$ cat config.mk
export PLATFORM = asap7
export DESIGN_NAME = aud_capture
export DESIGN_NICKNAME = d
export VERILOG_FILES = /design/src/rtl/aud_capture.sv
export SDC_FILE = /design/constraint.sdc
export NUM_CORES = 1
export LEC_CHECK = 0
export ABC_CLOCK_PERIOD_IN_PS = 408
export BUFFER_PORTS_ARGS = -buffer_cell BUFx2_ASAP7_75t_R
export CAP_MARGIN = 20
export CORE_ASPECT_RATIO = 1.5
export CORE_MARGIN = 1.2
export CORE_UTILIZATION = 50
export CORNER = TC
export DETAILED_ROUTE_END_ITERATION = 10
export HOLD_SLACK_MARGIN = 3.0
export PLACE_DENSITY = 0.73
export SYNTH_ARGS = -nofsm -noshare
export SYNTH_HDL_FRONTEND = slang
export SYNTH_SLANG_ARGS = --single-unit
$ cat constraint.sdc
# times in ps, capacitances in fF
create_clock -name i_clk -period 408 [get_ports i_clk]
set_input_delay 61.2 -clock i_clk [delete_from_list [all_inputs] [get_ports i_clk]]
set_output_delay 61.2 -clock i_clk [all_outputs]
set_load 2 [all_outputs]
$ cat src/rtl/aud_capture.sv
// I2S-style capture: one 16-bit sample per LRC frame from the CAP_LRC channel, with SRAM write address.
// Optional `AUD_CAPTURE_PEAK_EN adds o_peak, the largest stored magnitude since the last fresh start.
module aud_capture #(
    parameter int unsigned       ADDR_W   = 20,
    parameter logic [ADDR_W-1:0] MAX_ADDR = '1,
    parameter logic              CAP_LRC  = 1'b0
) (
    input  logic              i_clk,
    input  logic              i_rst,
    input  logic              i_start,
    input  logic              i_pause,
    input  logic              i_stop,
    input  logic              i_lrc,
    input  logic              i_adcdat,
    output logic [15:0]       o_data,
    output logic [ADDR_W-1:0] o_addr,
    output logic              o_valid,
    output logic [ADDR_W-1:0] o_len,
    output logic              o_busy,
`ifdef AUD_CAPTURE_PEAK_EN
    output logic [15:0]       o_peak,
`endif
    output logic              o_full
);

    typedef enum logic [2:0] {
        S_IDLE,
        S_WAIT,
        S_SHIFT,
        S_STORE,
        S_PAUSED
    } state_t;

    state_t              state_q, state_d;
    logic                lrc_q;
    logic [3:0]          cnt_q, cnt_d;
    logic [15:0]         sh_q, sh_d;
    logic [15:0]         data_q, data_d;
    logic [ADDR_W-1:0]   addr_q, addr_d;
    logic [ADDR_W-1:0]   len_q, len_d;
    logic                full_q, full_d;
    logic                pend_q, pend_d;
    logic                lrc_edge;
`ifdef AUD_CAPTURE_PEAK_EN
    logic [15:0]         peak_q, peak_d;
    logic [15:0]         mag;
`endif

    assign lrc_edge = (i_lrc == CAP_LRC) && (lrc_q != CAP_LRC);

    always_comb begin
        state_d = state_q;
        cnt_d   = cnt_q;
        sh_d    = sh_q;
        data_d  = data_q;
        addr_d  = addr_q;
        len_d   = len_q;
        full_d  = full_q;
        pend_d  = pend_q;
`ifdef AUD_CAPTURE_PEAK_EN
        peak_d  = peak_q;
        if (data_q == 16'h8000)
            mag = 16'h7FFF;
        else if (data_q[15])
            mag = ~data_q + 16'd1;
        else
            mag = data_q;
`endif
        unique case (state_q)
            S_IDLE: begin
                if (i_start) begin
                    len_d   = '0;
                    full_d  = 1'b0;
                    sh_d    = '0;
`ifdef AUD_CAPTURE_PEAK_EN
                    peak_d  = '0;
`endif
                    state_d = S_WAIT;
                end
            end
            S_WAIT: begin
                if (i_pause) begin
                    state_d = S_PAUSED;
                end else if (lrc_edge) begin
                    cnt_d   = '0;
                    state_d = S_SHIFT;
                end
            end
            S_SHIFT: begin
                sh_d  = {sh_q[14:0], i_adcdat};
                cnt_d = cnt_q + 4'd1;
                if (i_pause) pend_d = 1'b1;
                // Output word and address are latched with the LSB so they hold until the next store.
                if (cnt_q == 4'd15) begin
                    data_d  = {sh_q[14:0], i_adcdat};
                    addr_d  = len_q;
                    state_d = S_STORE;
                end
            end
            S_STORE: begin
                len_d  = len_q + ADDR_W'(1);
                pend_d = 1'b0;
`ifdef AUD_CAPTURE_PEAK_EN
                if (mag > peak_q) peak_d = mag;
`endif
                if (addr_q == MAX_ADDR) begin
                    full_d  = 1'b1;
                    state_d = S_IDLE;
                end else if (pend_q || i_pause) begin
                    state_d = S_PAUSED;
                end else begin
                    state_d = S_WAIT;
                end
            end
            S_PAUSED: begin
                if (i_start) state_d = S_WAIT;
            end
            default: state_d = S_IDLE;
        endcase
        // Stop overrides everything; a word completing in the same cycle is dropped unseen.
        if (i_stop) begin
            state_d = S_IDLE;
            pend_d  = 1'b0;
            data_d  = data_q;
            addr_d  = addr_q;
        end
    end

    always_ff @(posedge i_clk or posedge i_rst) begin
        if (i_rst) begin
            state_q <= S_IDLE;
            lrc_q   <= ~CAP_LRC;
            cnt_q   <= '0;
            sh_q    <= '0;
            data_q  <= '0;
            addr_q  <= '0;
            len_q   <= '0;
            full_q  <= 1'b0;
            pend_q  <= 1'b0;
`ifdef AUD_CAPTURE_PEAK_EN
            peak_q  <= '0;
`endif
        end else begin
            state_q <= state_d;
            lrc_q   <= i_lrc;
            cnt_q   <= cnt_d;
            sh_q    <= sh_d;
            data_q  <= data_d;
            addr_q  <= addr_d;
            len_q   <= len_d;
            full_q  <= full_d;
            pend_q  <= pend_d;
`ifdef AUD_CAPTURE_PEAK_EN
            peak_q  <= peak_d;
`endif
        end
    end

    assign o_data  = data_q;
    assign o_addr  = addr_q;
    assign o_valid = (state_q == S_STORE);
    assign o_len   = len_q;
    assign o_busy  = (state_q != S_IDLE);
    assign o_full  = full_q;
`ifdef AUD_CAPTURE_PEAK_EN
    assign o_peak  = peak_q;
`endif

endmodule

$ cat asap7_excerpts/config.mk
# Excerpt of asap7/config.mk
# The design's config.mk overrides what is set with ?=.
export DONT_USE_CELLS          = *x1p*_ASAP7* *xp*_ASAP7*
export DONT_USE_CELLS          += SDF* ICG*
export PLACE_DENSITY ?= 0.60
export MIN_ROUTING_LAYER       ?= M2
export MIN_CLK_ROUTING_LAYER   ?= M4
export MAX_ROUTING_LAYER       ?= M7
$ cat asap7_excerpts/tech.lef
# Excerpt of asap7/lef/asap7_tech_1x_201209.lef
LAYER M2
  TYPE ROUTING ;
  DIRECTION HORIZONTAL ;
  WIDTH 0.018 ;
  PITCH 0.045 0.036 ;
END M2
LAYER M3
  TYPE ROUTING ;
  DIRECTION VERTICAL ;
  PITCH 0.036 ;
  WIDTH 0.018 ;
END M3
LAYER M4
  TYPE ROUTING ;
  DIRECTION HORIZONTAL ;
  PITCH 0.048 ;
  WIDTH 0.024 ;
END M4
LAYER M5
  TYPE ROUTING ;
  DIRECTION VERTICAL ;
  PITCH 0.048 ;
  WIDTH 0.024 ;
END M5
LAYER M6
  TYPE ROUTING ;
  DIRECTION HORIZONTAL ;
  PITCH 0.064 ;
  WIDTH 0.032 ;
END M6
LAYER M7
  TYPE ROUTING ;
  DIRECTION VERTICAL ;
  PITCH 0.064 ;
  WIDTH 0.032 ;
  TYPE ROUTING ;
  DIRECTION VERTICAL ;
END M7
# Excerpt of asap7/lef/asap7sc7p5t_28_R_1x_220121a.lef
SITE asap7sc7p5t
  CLASS CORE ;
  SIZE 0.054 BY 0.270 ;
END asap7sc7p5t
$ cat asap7_excerpts/setRC.tcl
# Excerpt of asap7/setRC.tcl
# kohm/um and fF/um, for estimates until the routed wires are extracted.
set_layer_rc -layer M2 -resistance 4.62311E-02 -capacitance 1.84542E-01
set_layer_rc -layer M3 -resistance 3.63251E-02 -capacitance 1.53955E-01
set_layer_rc -layer M4 -resistance 2.03083E-02 -capacitance 1.89434E-01
set_layer_rc -layer M5 -resistance 1.93005E-02 -capacitance 1.71593E-01
set_layer_rc -layer M6 -resistance 1.18619E-02 -capacitance 1.76146E-01
set_layer_rc -layer M7 -resistance 1.25311E-02 -capacitance 1.47030E-01
set_wire_rc -signal -resistance 3.23151E-02 -capacitance 1.73323E-01
set_wire_rc -clock -resistance 5.13971E-02 -capacitance 1.44549E-01
$ cat asap7_excerpts/cells.lib
/* Excerpt of the cell library that the flow read, with its values unchanged. It holds, for a
   selection of cell families, the type with the most instances after synthesis of run 1. It also
   covers part of the worst setup path after layout of run 1. Delay tables are given for some arcs
   of that path. All files have the units and conditions of the first. Other cells, attributes and
   tables are omitted. */
/* asap7/lib/NLDM/asap7sc7p5t_INVBUF_RVT_TT_nldm_220122.lib.gz */
library (asap7sc7p5t_INVBUF_RVT_TT_nldm_211120) {
  delay_model : table_lookup;
  capacitive_load_unit (1,ff);
  leakage_power_unit : "1pW";
  time_unit : "1ps";
  voltage_unit : "1V";
  input_threshold_pct_fall : 50;
  input_threshold_pct_rise : 50;
  nom_temperature : 25;
  nom_voltage : 0.7;
  output_threshold_pct_fall : 50;
  output_threshold_pct_rise : 50;
  slew_lower_threshold_pct_fall : 10;
  slew_lower_threshold_pct_rise : 10;
  slew_upper_threshold_pct_fall : 90;
  slew_upper_threshold_pct_rise : 90;
  operating_conditions (PVT_0P7V_25C) {
    process : 1;
    temperature : 25;
    voltage : 0.7;
  }
  lu_table_template (delay_template_7x7_x1) {
    variable_1 : input_net_transition;
    variable_2 : total_output_net_capacitance;
  }
  cell (BUFx2_ASAP7_75t_R) {
    area : 0.0729;
    leakage_power () {
      value : 136.426;
    }
    pin (Y) {
      direction : output;
      function : "A";
      timing () {
        related_pin : "A";
        timing_sense : positive_unate;
        timing_type : combinational;
        cell_rise (delay_template_7x7_x1) {
          index_1 ("5, 10, 20, 40, 80, 160, 320");
          index_2 ("1.44, 2.88, 5.76, 11.52, 23.04, 46.08, 92.16");
          values ( \
            "17.1391, 20.4947, 26.5415, 38.1179, 60.9729, 106.576, 197.685", \
            "18.9382, 22.2233, 28.3809, 39.8884, 62.7182, 108.327, 199.436", \
            "22.2077, 25.515, 31.5351, 43.0399, 65.9169, 111.526, 202.637", \
            "27.6291, 31.04, 37.1229, 48.6769, 71.4952, 117.088, 208.215", \
            "34.9755, 38.488, 44.615, 56.2311, 79.1033, 124.755, 215.846", \
            "44.65, 48.4698, 54.6971, 66.3408, 89.2373, 135.164, 226.117", \
            "56.8816, 61.3067, 67.9985, 79.7046, 102.412, 148.057, 239.265" \
          );
        }
      }
    }
    pin (A) {
      direction : input;
      capacitance : 0.534279;
      rise_capacitance : 0.534279;
      fall_capacitance : 0.53423;
    }
  }
  cell (INVx1_ASAP7_75t_R) {
    area : 0.04374;
    leakage_power () {
      value : 51.1588;
    }
    pin (Y) {
      direction : output;
      function : "!A";
      timing () {
        related_pin : "A";
        timing_sense : negative_unate;
        timing_type : combinational;
        cell_fall (delay_template_7x7_x1) {
          index_1 ("5, 10, 20, 40, 80, 160, 320");
          index_2 ("0.72, 1.44, 2.88, 5.76, 11.52, 23.04, 46.08");
          values ( \
            "6.00518, 8.39622, 13.0781, 22.4237, 41.1426, 78.379, 153.031", \
            "7.71302, 10.1596, 14.8368, 24.1492, 42.761, 80.0613, 154.617", \
            "10.1061, 13.3743, 18.4017, 27.697, 46.399, 83.5346, 158.105", \
            "13.269, 17.8226, 24.5832, 35.049, 53.655, 90.7296, 165.181", \
            "17.3575, 23.7179, 33.1966, 47.1425, 68.0362, 105.158, 179.514", \
            "22.5185, 31.2389, 44.3655, 63.7283, 92.1292, 134.491, 208.906", \
            "28.6074, 40.4989, 58.5851, 85.3283, 124.678, 182.428, 267.697" \
          );
        }
      }
    }
    pin (A) {
      direction : input;
      capacitance : 0.619928;
      rise_capacitance : 0.619928;
      fall_capacitance : 0.619647;
    }
  }
}
/* asap7/lib/NLDM/asap7sc7p5t_OA_RVT_TT_nldm_211120.lib.gz */
library (asap7sc7p5t_OA_RVT_TT_nldm_211120) {
  cell (OA21x2_ASAP7_75t_R) {
    area : 0.10206;
    leakage_power () {
      value : 177.822;
    }
    pin (Y) {
      direction : output;
      function : "(A1 * B) + (A2 * B)";
    }
    pin (A1) {
      direction : input;
      capacitance : 0.554684;
      rise_capacitance : 0.547145;
      fall_capacitance : 0.554684;
    }
    pin (A2) {
      direction : input;
      capacitance : 0.584891;
      rise_capacitance : 0.583924;
      fall_capacitance : 0.584891;
    }
    pin (B) {
      direction : input;
      capacitance : 0.572654;
      rise_capacitance : 0.572654;
      fall_capacitance : 0.565111;
    }
  }
}
/* asap7/lib/NLDM/asap7sc7p5t_SEQ_RVT_TT_nldm_220123.lib */
library (asap7sc7p5t_SEQ_RVT_TT_nldm_220123) {
  cell (DFFASRHQNx1_ASAP7_75t_R) {
    area : 0.37908;
    leakage_power () {
      value : 288.555;
    }
    pin (QN) {
      direction : output;
      function : "IQN";
    }
    pin (CLK) {
      direction : input;
      capacitance : 0.462899;
      rise_capacitance : 0.462899;
      fall_capacitance : 0.461096;
    }
    pin (D) {
      direction : input;
      capacitance : 0.561679;
      rise_capacitance : 0.561679;
      fall_capacitance : 0.558755;
    }
    pin (RESETN) {
      direction : input;
      capacitance : 0.73979;
      rise_capacitance : 0.73979;
      fall_capacitance : 0.737324;
    }
    pin (SETN) {
      direction : input;
      capacitance : 1.07945;
      rise_capacitance : 1.07724;
      fall_capacitance : 1.07945;
    }
    ff (IQN,IQNN) {
      clear : "!SETN";
      clocked_on : "CLK";
      next_state : "!D";
      preset : "!RESETN";
    }
  }
}
/* asap7/lib/NLDM/asap7sc7p5t_SIMPLE_RVT_TT_nldm_211120.lib.gz */
library (asap7sc7p5t_SIMPLE_RVT_TT_nldm_211120) {
  cell (NAND2x1_ASAP7_75t_R) {
    area : 0.08748;
    leakage_power () {
      value : 91.2355;
    }
    pin (Y) {
      direction : output;
      function : "(!A) + (!B)";
    }
    pin (A) {
      direction : input;
      capacitance : 0.990183;
      rise_capacitance : 0.990183;
      fall_capacitance : 0.953971;
    }
    pin (B) {
      direction : input;
      capacitance : 0.990331;
      rise_capacitance : 0.988843;
      fall_capacitance : 0.990331;
    }
  }
}
# The excerpt's cells in the synthesized netlist of run 1
# lib_cell n area_um2
set synth_cells_by_type {}
lappend synth_cells_by_type {DFFASRHQNx1 81 30.705}
lappend synth_cells_by_type {INVx1 68 2.974}
lappend synth_cells_by_type {OA21x2 43 4.389}
lappend synth_cells_by_type {NAND2x1 43 3.762}
lappend synth_cells_by_type {BUFx2 17 1.239}
lappend synth_cells_by_type {{types not in the excerpt (21)} 135 14.026}
lappend synth_cells_by_type {total 387 57.095}

# Slew, load and delay along the final worst setup path of run 1
# Extracted parasitics: loads include the wires, and delays are computed at the effective capacitance, not at the whole load.
dict set report layout_path_start {
  path_type {register to output}
  launch_clock_arrival_ps 62.2
}
# lib_cell pins edges input_wire_delay_ps in_slew_ps fanout output_load_fF cell_delay_ps t_out_ps
set layout_arcs {}
lappend layout_arcs {DFFASRHQNx1 {CLK -> QN} {rise -> rise} 0.0 21.7 7 5.19 81.5 143.7}
lappend layout_arcs {INVx1 {A -> Y} {rise -> fall} 0.3 60.9 5 3.84 32.9 177.0}
lappend layout_arcs {OR3x1 {A -> Y} {fall -> fall} 0.3 40.5 3 2.35 42.5 219.8}
lappend layout_arcs {BUFx3 {A -> Y} {fall -> fall} 0.1 24.7 9 8.38 32.0 252.0}
lappend layout_arcs {INVx2 {A -> Y} {fall -> rise} 0.9 24.9 9 6.54 23.8 276.6}
lappend layout_arcs {BUFx2 {A -> Y} {rise -> rise} 0.6 34.0 1 2.23 27.8 305.0}
dict set report layout_path_end {
  t_arrival_ps 305.2
  t_required_ps 346.8
  setup_slack_ps 41.6
}

==> results of run 1 <==
-- layer usage --
layer	vias to the layer above	part of all wire [%]
M1	1485	-
M2	2177	35
M3	229	54
M4	43	8.5
M5	0	2.9
M6	0	0
M7	-	0
-- final cells by class --
type                            instances  area (sq um)
Fill cell                             616          40.6
Inverter                               69          3.05
Tie cell                               81          3.54
Sequential cell                        81          30.7
Clock buffer                           12          1.40
Timing Repair Buffer                   73          5.54
Clock inverter                          2         0.146
Tap cell                               94          2.74
Multi-Input combinational cell        218          21.9
-- power groups by stage --
stage | combinational, W | clock (W) | sequential, W
after floorplan | 0.000120 | 0 | 0.000196
after global placement | 0.000128 | 0 | 0.000206
after detailed placement | 0.000137 | 0 | 0.000206
after CTS | 0.000138 | 0.000141 | 0.000201
after global routing | 0.000144 | 0.000148 | 0.000203
final | 0.000138 | 0.000140 | 0.000201
-- state kept, by name (all words and copies together), names as in the netlist --
name	cells
o_len	20
o_full	1
o_data	16
o_addr	20
lrc_q	1
cnt_q	4
state_q	3
sh_q	15
pend_q	1
-- cell families after synthesis --
kind of cell / synth area share, %
simple gates: 19.3
buf+inv: 7.74
other cells: 0.0766
flops: 53.8
compound gates: 19.2
-- stage by stage --
step	setup WS [ps]	hold slack [ps]	utilization, %	cell area, sq um
after floorplan	37.3	50.8	-	60.6
after global placement	76.1	57.8	61.3	67.2
after detailed placement	72.6	57.8	61.5	67.4
after CTS	42.3	13.8	63.0	69.1
after global routing	28.0	10.8	63.0	69.1
final	41.6	14.0	63.0	69.1
-- layout by cell type (no fill, tap or decap), types with 3 or more instances in the layout --
cell         Yosys  routed
AND2x2           8       8
AND3x1           7       7
AOI21x1          4       4
OR4x1           12      12
AO21x1          16      16
BUFx3            0       6
OAI21x1          4       4
OAI22x1         14      14
AO32x1           5       5
DFFASRHQNx1     81      81
NOR3x1           3       3
BUFx2           17      67
TIEHIx1          1      81
OA21x2          43      43
INVx1           68      67
OR3x1           13      13
BUFx4            0       9
OR2x2           13      13
OR5x1            5       5
BUFx10           0       3
NOR2x1          13      13
OA211x2          8       8
AO21x2           3       3
NAND2x1         43      43
-- worst paths after layout --
path,cells after the start,start,endpoint
min reg2reg,1,o_full,o_full
min,2,i_lrc,lrc_q
max,5,state_q[2],o_valid
min in group asynchronous,2,i_rst,o_data[3]
max reg2reg,5,o_len[4],o_len[11]
max in group asynchronous,3,i_rst,o_len[2]
-- repair_timing --
action                    in CTS  in global routing
setup buffers                  0                  0
hold endpoints to repair       1                  0
hold buffers                   1                  0
==> reports/results.tsv, run 1 <==
metric	value	unit
outcome	complete, no violations	
totalWireLength	1.08	mm
busiest_layer	M3	
synth.most_common_cell	DFFASRHQNx1	
hold_violations	0	
grtUsageTotal	7.95	%
final_nets	540	
drtAntennaViolNets	0	
die_x	11.1	microns
maxSlewViolCount	0	
swShare	37.4	%
grt_max_degree	45	
path_cells	INVx1 -> OR3x1 -> BUFx3 -> INVx2 -> BUFx2	
critPathCaptureType	output pin	
clock-sinks	81	
p_leak	46.8	nW
post-route-min-period	366	ps
synth_cells	387	
synthTopCellsByCount	DFFASRHQNx1, INVx1, NAND2x1, OA21x2, BUFx2	
m3_length	586	microns
wl_m2	374	microns
worstSetupPathType	reg2out	
critPathRequiredTime	347	ps
crit_path_max_fanout	9	
cts_tree	done	
worst_slew_pin_slew	158	ps
avgSynthCellArea	0.148	sq um
rows	47	
io_buffers	65	
arrival	305	ps
fin_crit_sh	89.8	%
die_h	15.5	microns
switchingPower	0.000179	W
core_area	110	sq um
root_buffer	BUFx4	
max-cap-violations	0	
synth_top_area_share	53.8	%
drc	0	
finClkSkew	4.78	ps
grt_overflow_total	0	
vdd_drop_max	2.12	mV
use_m4	2.71	%
seq_area_frac_synth	53.8	%
area_growth_syn_to_layout	20.9	%
clockBufferDepth	2	
ys_warn_count	1	
post_cts_resized	0	
synthFlopType	DFFASRHQNx1	
synth_area_leader_cell	DFFASRHQNx1	
fmax	2730	MHz
grt_pass1_wl	1.77	mm
first_pass_iters	4	
setup_viol	0	
h-tree-depth	3	
routedWlPerCell	1.72	microns
drtIter0Drc	85	
power	0.000479	W
max_stage_delay	81	ps
cell_internal_pwr	0.000300	W
ioPinCount	66	
p_per_area	6940	nW/um^2
via_count	3934	
p_clk_share	29.2	%
synth-seq-cells	81	
fin_setup_tns	0	ps
diodes	0	
clkTransAtPathRegs	23	ps
p_comb_share	28.7	%
synthTopCellsByArea	DFFASRHQNx1, OA21x2, NAND2x1, INVx1, OAI22x1	
slowest_stage	DFFASRHQNx1	
hpwl	824	microns
dp.cells	615	
grt_setup_unrepaired	no	
die_area	172	sq um
m3_usage	17.0	%
clk_latency	64	ps
drive_above_1_share	30.6	%
vias_per_cell	6.24	
place.gp.congestion	0.542	
fin_cells	630	
numCtsBuffers	9	
ff2ff_setup_slack	69	ps
grt_pass1_vias	3741	
async_flop_share	100	%
wl_m4	92	microns
start_util	52.1	%
crit_buf_inv	4	
grt_util_m2	16.5	%
min_path_type	in2reg	
sequentialPowerShare	42.1	%
cp_top_family	buffers and inverters	
worst_setup_path_start_kind	flop	
synth_cell_type_count	26	
relSlewSlack	50.8	%
netlist_area	57.1	sq um
Power figures use the tool's default switching activity.
==> inputs of run 2 (changes only) <==
--- a/config.mk
+++ b/config.mk
@@ -12,6 +12,7 @@
 export CORE_MARGIN = 1.2
 export CORE_UTILIZATION = 50
 export CORNER = TC
+export CTS_BUF_LIST = BUFx4_ASAP7_75t_R
 export DETAILED_ROUTE_END_ITERATION = 10
 export HOLD_SLACK_MARGIN = 3.0
 export PLACE_DENSITY = 0.73
==> run 2 against run 1 <==
Net effect: non-clock buffer count unchanged; die area is the same; utilization down 0.24 points; fmax down 0.14%; cell area down 0.38%; clock power shrank 12%; sequential power about the same; flip-flop and latch count is the same; worst hold slack improved by 0.83 ps; global-route usage barely moved; critical path depth stayed put; critical endpoint unchanged; highest routed layer unchanged.
==> reports/results.tsv, run 2 (synthesis gave the netlist of run 1 again) <==
metric	value	unit	change
worst_setup_path_start_kind	flop		
arrival	306	ps	about the same
hold_violations	0		unchanged
busiest_layer	M3		
outcome	complete, no violations		
clock-sinks	81		unchanged
drive_above_1_share	30.6	%	unchanged
start_util	52.1	%	unchanged
totalWireLength	1.09	mm	about the same
routedWlPerCell	1.72	microns	about the same
drtIter0Drc	81		-4.7%
grt_util_m2	16.5	%	+0.022 points
holdWs	14.9	ps	+0.831 ps
cts_setup_buffers	0		unchanged
wl_m2	377	microns	+0.80%
sequentialPowerShare	43.6	%	+1.5 points
worstSetupPathType	reg2out		
r2r_start	o_len[4]		
nFillCells	616		unchanged
fin_setup_tns	0	ps	unchanged
min_path_type	in2reg		
clkTransAtPathRegs	23	ps	about the same
drtAntennaViolNets	0		unchanged
rows	47		unchanged
max-cap-violations	0		unchanged
worst_slew_pin_slew	157	ps	-0.758 ps
p_clk_share	26.6	%	-2.6 points
p_comb_share	29.8	%	+1.1 points
grtUsageTotal	7.92	%	-0.024 points
switchingPower	0.000179	W	+0.12%
die_area	172	sq um	unchanged
grt_setup_unrepaired	no		
die_h	15.5	microns	unchanged
maxSlewViolCount	0		unchanged
fin_crit_sh	89.9	%	+0.13 points
ioPinCount	66		unchanged
grt_overflow_total	0		unchanged
grt_max_degree	45		unchanged
h-tree-depth	3		unchanged
p_leak	46.4	nW	-0.98%
die_x	11.1	microns	unchanged
clk_latency	63	ps	about the same
hpwl	824	microns	unchanged
vias_per_cell	6.23		-0.28%
numCtsBuffers	9		unchanged
m3_usage	17.0	%	-0.017 points
grt_pass1_vias	3746		+0.13%
cell_internal_pwr	0.000283	W	-5.7%
first_pass_iters	4		unchanged
final_cell_mix	DFFASRHQNx1, TIEHIx1, INVx1		
placed_area	67.4	sq um	unchanged
io_buffers	65		unchanged
crit_path_max_fanout	9		unchanged
m3_length	591	microns	+0.85%
hold_depth	2		unchanged
diodes	0		unchanged
finClkSkew	4.24	ps	-0.546 ps
slowest_stage	DFFASRHQNx1		
drc	0		unchanged
critPathCaptureType	output pin		
area_growth_syn_to_layout	20.5	%	
post-route-min-period	367	ps	+0.512 ps
clockBufferDepth	2		unchanged
swShare	38.8	%	+1.4 points
core_area	110	sq um	unchanged
via_count	3923		-0.28%
finalInstanceArea	68.8	sq um	-0.38%
place.gp.congestion	0.542		unchanged
relSlewSlack	51.0	%	+0.24 points
wl_m4	85	microns	-7.6%
ff2ff_path_depth	5		unchanged
cts_tree	done		
max_stage_delay	81	ps	about the same
root_buffer	BUFx4		
fmax	2730	MHz	-0.14%
critPathRequiredTime	347	ps	about the same
startpoint	state_q[2]		
final_nets	540		unchanged
hp-start	i_lrc		
grt_pass1_wl	1.77	mm	about the same
ctsHoldBuffers	1		unchanged
vdd_drop_max	2.15	mV	+1.2%
post_cts_resized	0		unchanged
setup_viol	0		unchanged
path_cells	INVx1 -> OR3x1 -> BUFx3 -> INVx2 -> BUFx2		
p_per_area	6710	nW/um^2	-3.2%
use_m4	2.64	%	-0.070 points
[run 2: changes by cell type in the layout (fill, tap and decap cells not counted), sizes merged]
cell | before | now
BUF | 85 | 83
INV | 71 | 73
[run 2: final cells by class]
type,count,area (sq um),share of cell area [%]
repair buffers,73,5.54,8.05
tie cells,81,3.54,5.15
clock buffers,10,1.02,1.48
multi-input cells,218,21.9,31.9
well taps,94,2.74,3.98
flip-flops and latches,81,30.7,44.6
inverters,69,3.05,4.43
clock inverters,4,0.262,0.382
[run 2: final timing paths]
path	slack, ps	endpoint
max	41	o_valid
min	15	lrc_q
max reg2reg	69	o_len[11]
min reg2reg	57	o_full
max in group asynchronous	270	o_len[2]
min in group asynchronous	26	o_data[3]
[run 2: layer usage]
| metal | share of wire (%) | up-vias |
|---|---|---|
| M5 | 2.9 | 0 |
| M4 | 7.8 | 40 |
| M6 | 0 | 0 |
| M2 | 35 | 2199 |
| M7 | 0 | - |
| M1 | - | 1485 |
| M3 | 54 | 199 |
[run 2: power by group through the flow]
stage | Sequential (W) | Clock [W] | Combinational (W)
after floorplan | 0.000196 | 0 | 0.000120
after global placement | 0.000206 | 0 | 0.000128
after detailed placement | 0.000206 | 0 | 0.000137
after CTS | 0.000201 | 0.000124 | 0.000138
after global routing | 0.000203 | 0.000131 | 0.000144
final | 0.000201 | 0.000123 | 0.000137
[run 2: stage by stage]
stage / utilization [%] / power, W / instances / setup slack [ps]
2_1_floorplan: - / 0.000316 / 467 / 37.3
3_3_place_gp: 61.3 / 0.000334 / 614 / 76.1
3_5_place_dp: 61.5 / 0.000343 / 615 / 72.6
4_1_cts: 62.7 / 0.000463 / 630 / 42.3
5_1_grt: 62.7 / 0.000478 / 630 / 28.5
6_report: 62.7 / 0.000462 / 630 / 41.1
[run 2: worst max-delay path: cells and delay by family, from the launching register on]
kind	cells	cell delay, ps
and+or+nand+nor	1	43
buffers and inverters	4	117
DFF	1	81
==> inputs of run 3 (changes only) <==
==> config.mk (replaced) <==
export PLATFORM = asap7
export DESIGN_NAME = aud_capture
export DESIGN_NICKNAME = d
export VERILOG_FILES = /design/src/rtl/aud_capture.sv
export SDC_FILE = /design/constraint.sdc
export NUM_CORES = 1
export LEC_CHECK = 0
export BUFFER_PORTS_ARGS = -buffer_cell BUFx2_ASAP7_75t_R
export CAP_MARGIN = 20
export CORE_ASPECT_RATIO = 1.5
export CORE_MARGIN = 1.2
export CORE_UTILIZATION = 45
export CORNER = TC
export CTS_BUF_LIST = BUFx4_ASAP7_75t_R
export DETAILED_ROUTE_END_ITERATION = 10
export HOLD_SLACK_MARGIN = 3.0
export PLACE_DENSITY = 0.67
export SYNTH_ARGS = -nofsm -noshare
export SYNTH_HDL_FRONTEND = slang
export SYNTH_SLANG_ARGS = --single-unit
==> run 3 against run 2 <==
Net effect: clock power is 6% higher; largest power group unchanged; first-iteration DRC count grew 35%; worst hold slack got worse by 2.7 ps; non-clock buffer count is 1 lower; highest routed layer unchanged; via count about the same; register-to-register slack lost 2 ps; cell area up 0.36%; setup slack worse by 2.1 ps; sequential power barely moved; critical path type unchanged.
==> reports/results.tsv, run 3 (synthesis gave the netlist of run 1 again) <==
metric	value	unit	change
outcome	complete, no violations		
cp_top_family	buffers and inverters		
p_comb_share	28.5	%	-1.3 points
hold_violations	0		unchanged
h-tree-depth	3		unchanged
clockBufferDepth	2		unchanged
max_stage_delay	83	ps	about the same
arrival	308	ps	+2 ps
rows	50		+6.4%
final_nets	539		-0.19%
core_area	123	sq um	+12%
max-cap-violations	0		unchanged
grt_max_degree	72		+60%
worstSetupPathType	reg2out		
ff2ff_setup_slack	68	ps	-2 ps
setup_viol	0		unchanged
grt_overflow_total	0		unchanged
critPathRequiredTime	347	ps	about the same
dp.cells	620		+0.81%
routedWlPerCell	1.70	microns	-1.1%
relSlewSlack	46.1	%	-4.9 points
die_area	188	sq um	+9.0%
p_leak	46.4	nW	+0.17%
critPathCaptureType	output pin		
worst_setup_path_start_kind	flop		
fin_crit_sh	90.4	%	+0.51 points
crit_path_max_fanout	10		+1
totalWireLength	1.09	mm	unchanged
post-route-min-period	369	ps	+2.08 ps
grtUsageTotal	7.22	%	-0.70 points
vias_per_cell	6.16		-1.0%
cell_internal_pwr	0.000280	W	-0.78%
grt_pass1_wl	1.77	mm	about the same
vdd_drop_max	2.40	mV	+11%
grt_setup_unrepaired	no		
first_pass_iters	4		unchanged
area_growth_syn_to_layout	20.9	%	
ctsHoldBuffers	1		unchanged
cts_tree	done		
maxSlewViolCount	0		unchanged
crit_buf_inv	4		unchanged
r2r_start	o_len[4]		
p_clk_share	28.1	%	+1.5 points
die_h	16.2	microns	+4.6%
holdWs	12.2	ps	-2.67 ps
drtIter0Drc	109		+35%
post_cts_resized	0		unchanged
p_per_area	6710	nW/um^2	-0.14%
drive_above_1_share	30.7	%	+0.13 points
path_cells	INVx1 -> OR3x1 -> BUFx3 -> INVx2 -> BUFx2		
start_util	46.3	%	-5.7 points
fmax	2710	MHz	-0.56%
swShare	39.4	%	+0.61 points
fin_cells	637		+1.1%
place.gp.congestion	0.571		+5.3%
final_cell_mix	DFFASRHQNx1, TIEHIx1, INVx1		
worst_slew_pin_slew	173	ps	+15.8 ps
cts_setup_buffers	0		unchanged
finClkSkew	4.35	ps	+0.117 ps
fin_setup_tns	0	ps	unchanged
ioPinCount	66		unchanged
hpwl	806	microns	-2.1%
slowest_stage	DFFASRHQNx1		
clock-sinks	81		unchanged
min_path_type	in2async		
clk_latency	64	ps	about the same
sequentialPowerShare	43.4	%	-0.2 points
switchingPower	0.000182	W	+1.8%
clkTransAtPathRegs	25	ps	+3 ps
r2r_end	o_len[11]		
numCtsBuffers	9		unchanged
drc	0		unchanged
via_count	3925		+0.051%
diodes	0		unchanged
drtAntennaViolNets	0		unchanged
io_buffers	65		unchanged
grt_pass1_vias	3699		-1.3%
ff2ff_path_depth	5		unchanged
die_x	11.6	microns	+4.2%
root_buffer	BUFx4		
## run 3: cell count changes in the layout (fill, tap and decap cells not counted)
cell	before	now
BUFx10	1	0
BUFx3	6	4
BUFx6f	0	2
INVx2	4	5
INVx5	0	1
## run 3: layer usage
layer	GRT usage (%)	share of wire, %	vias up	wire [microns]
M1	-	-	1485	-
M2	15.8	37	2198	401
M3	15.3	53	194	570
M4	1.99	6.8	48	74
M5	2.12	3.5	0	38
M6	0	0	0	0
M7	0	0	-	0
## run 3: worst reg2reg max path: cells and delay by family (launching register included)
family | cells | stage delay, ps
AO/OA/AOI/OAI | 2 | 77
flip-flops | 1 | 80
AND/OR/NAND/NOR | 3 | 180
## run 3: area by class of cell
type | count | area (sq um)
Tie cell | 81 | 3.54
Timing Repair Buffer | 72 | 5.45
Tap cell | 100 | 2.92
Sequential cell | 81 | 30.7
Inverter | 69 | 3.05
Clock buffer | 10 | 1.02
Clock inverter | 6 | 0.423
Multi-Input combinational cell | 218 | 21.9
Fill cell | 709 | 54.2
## run 3: through the flow
stage | utilization (%) | instance area, sq um | total power (W) | setup slack (ps)
global placement | 54.8 | 67.5 | 0.000337 | 77.3
finish | 56.0 | 69.0 | 0.000463 | 39.0
global route | 56.0 | 69.0 | 0.000482 | 26.1
CTS | 56.0 | 69.0 | 0.000465 | 37.9
floorplan | - | 60.6 | 0.000316 | 37.3
detailed placement | 54.8 | 67.5 | 0.000338 | 74.0
## run 3: how the worst max path moves through the flow
stage               start   endpoint  slack, ps  depth (start not counted)
6_report       state_q[2]    o_valid         39                          5
3_3_place_gp     o_len[4]  o_len[11]         77                          5
2_1_floorplan       i_rst      lrc_q         37                          1
4_1_cts        state_q[2]    o_valid         38                          5
5_1_grt        state_q[2]    o_valid         26                          5
3_5_place_dp     o_len[4]  o_len[11]         74                          5
## run 3: power by group through the flow
stage,registers [W],clock network (W),logic [W]
2_1_floorplan,0.000196,0,0.000120
3_3_place_gp,0.000205,0,0.000131
3_5_place_dp,0.000206,0,0.000132
4_1_cts,0.000201,0.000132,0.000132
5_1_grt,0.000202,0.000140,0.000140
6_report,0.000201,0.000130,0.000132
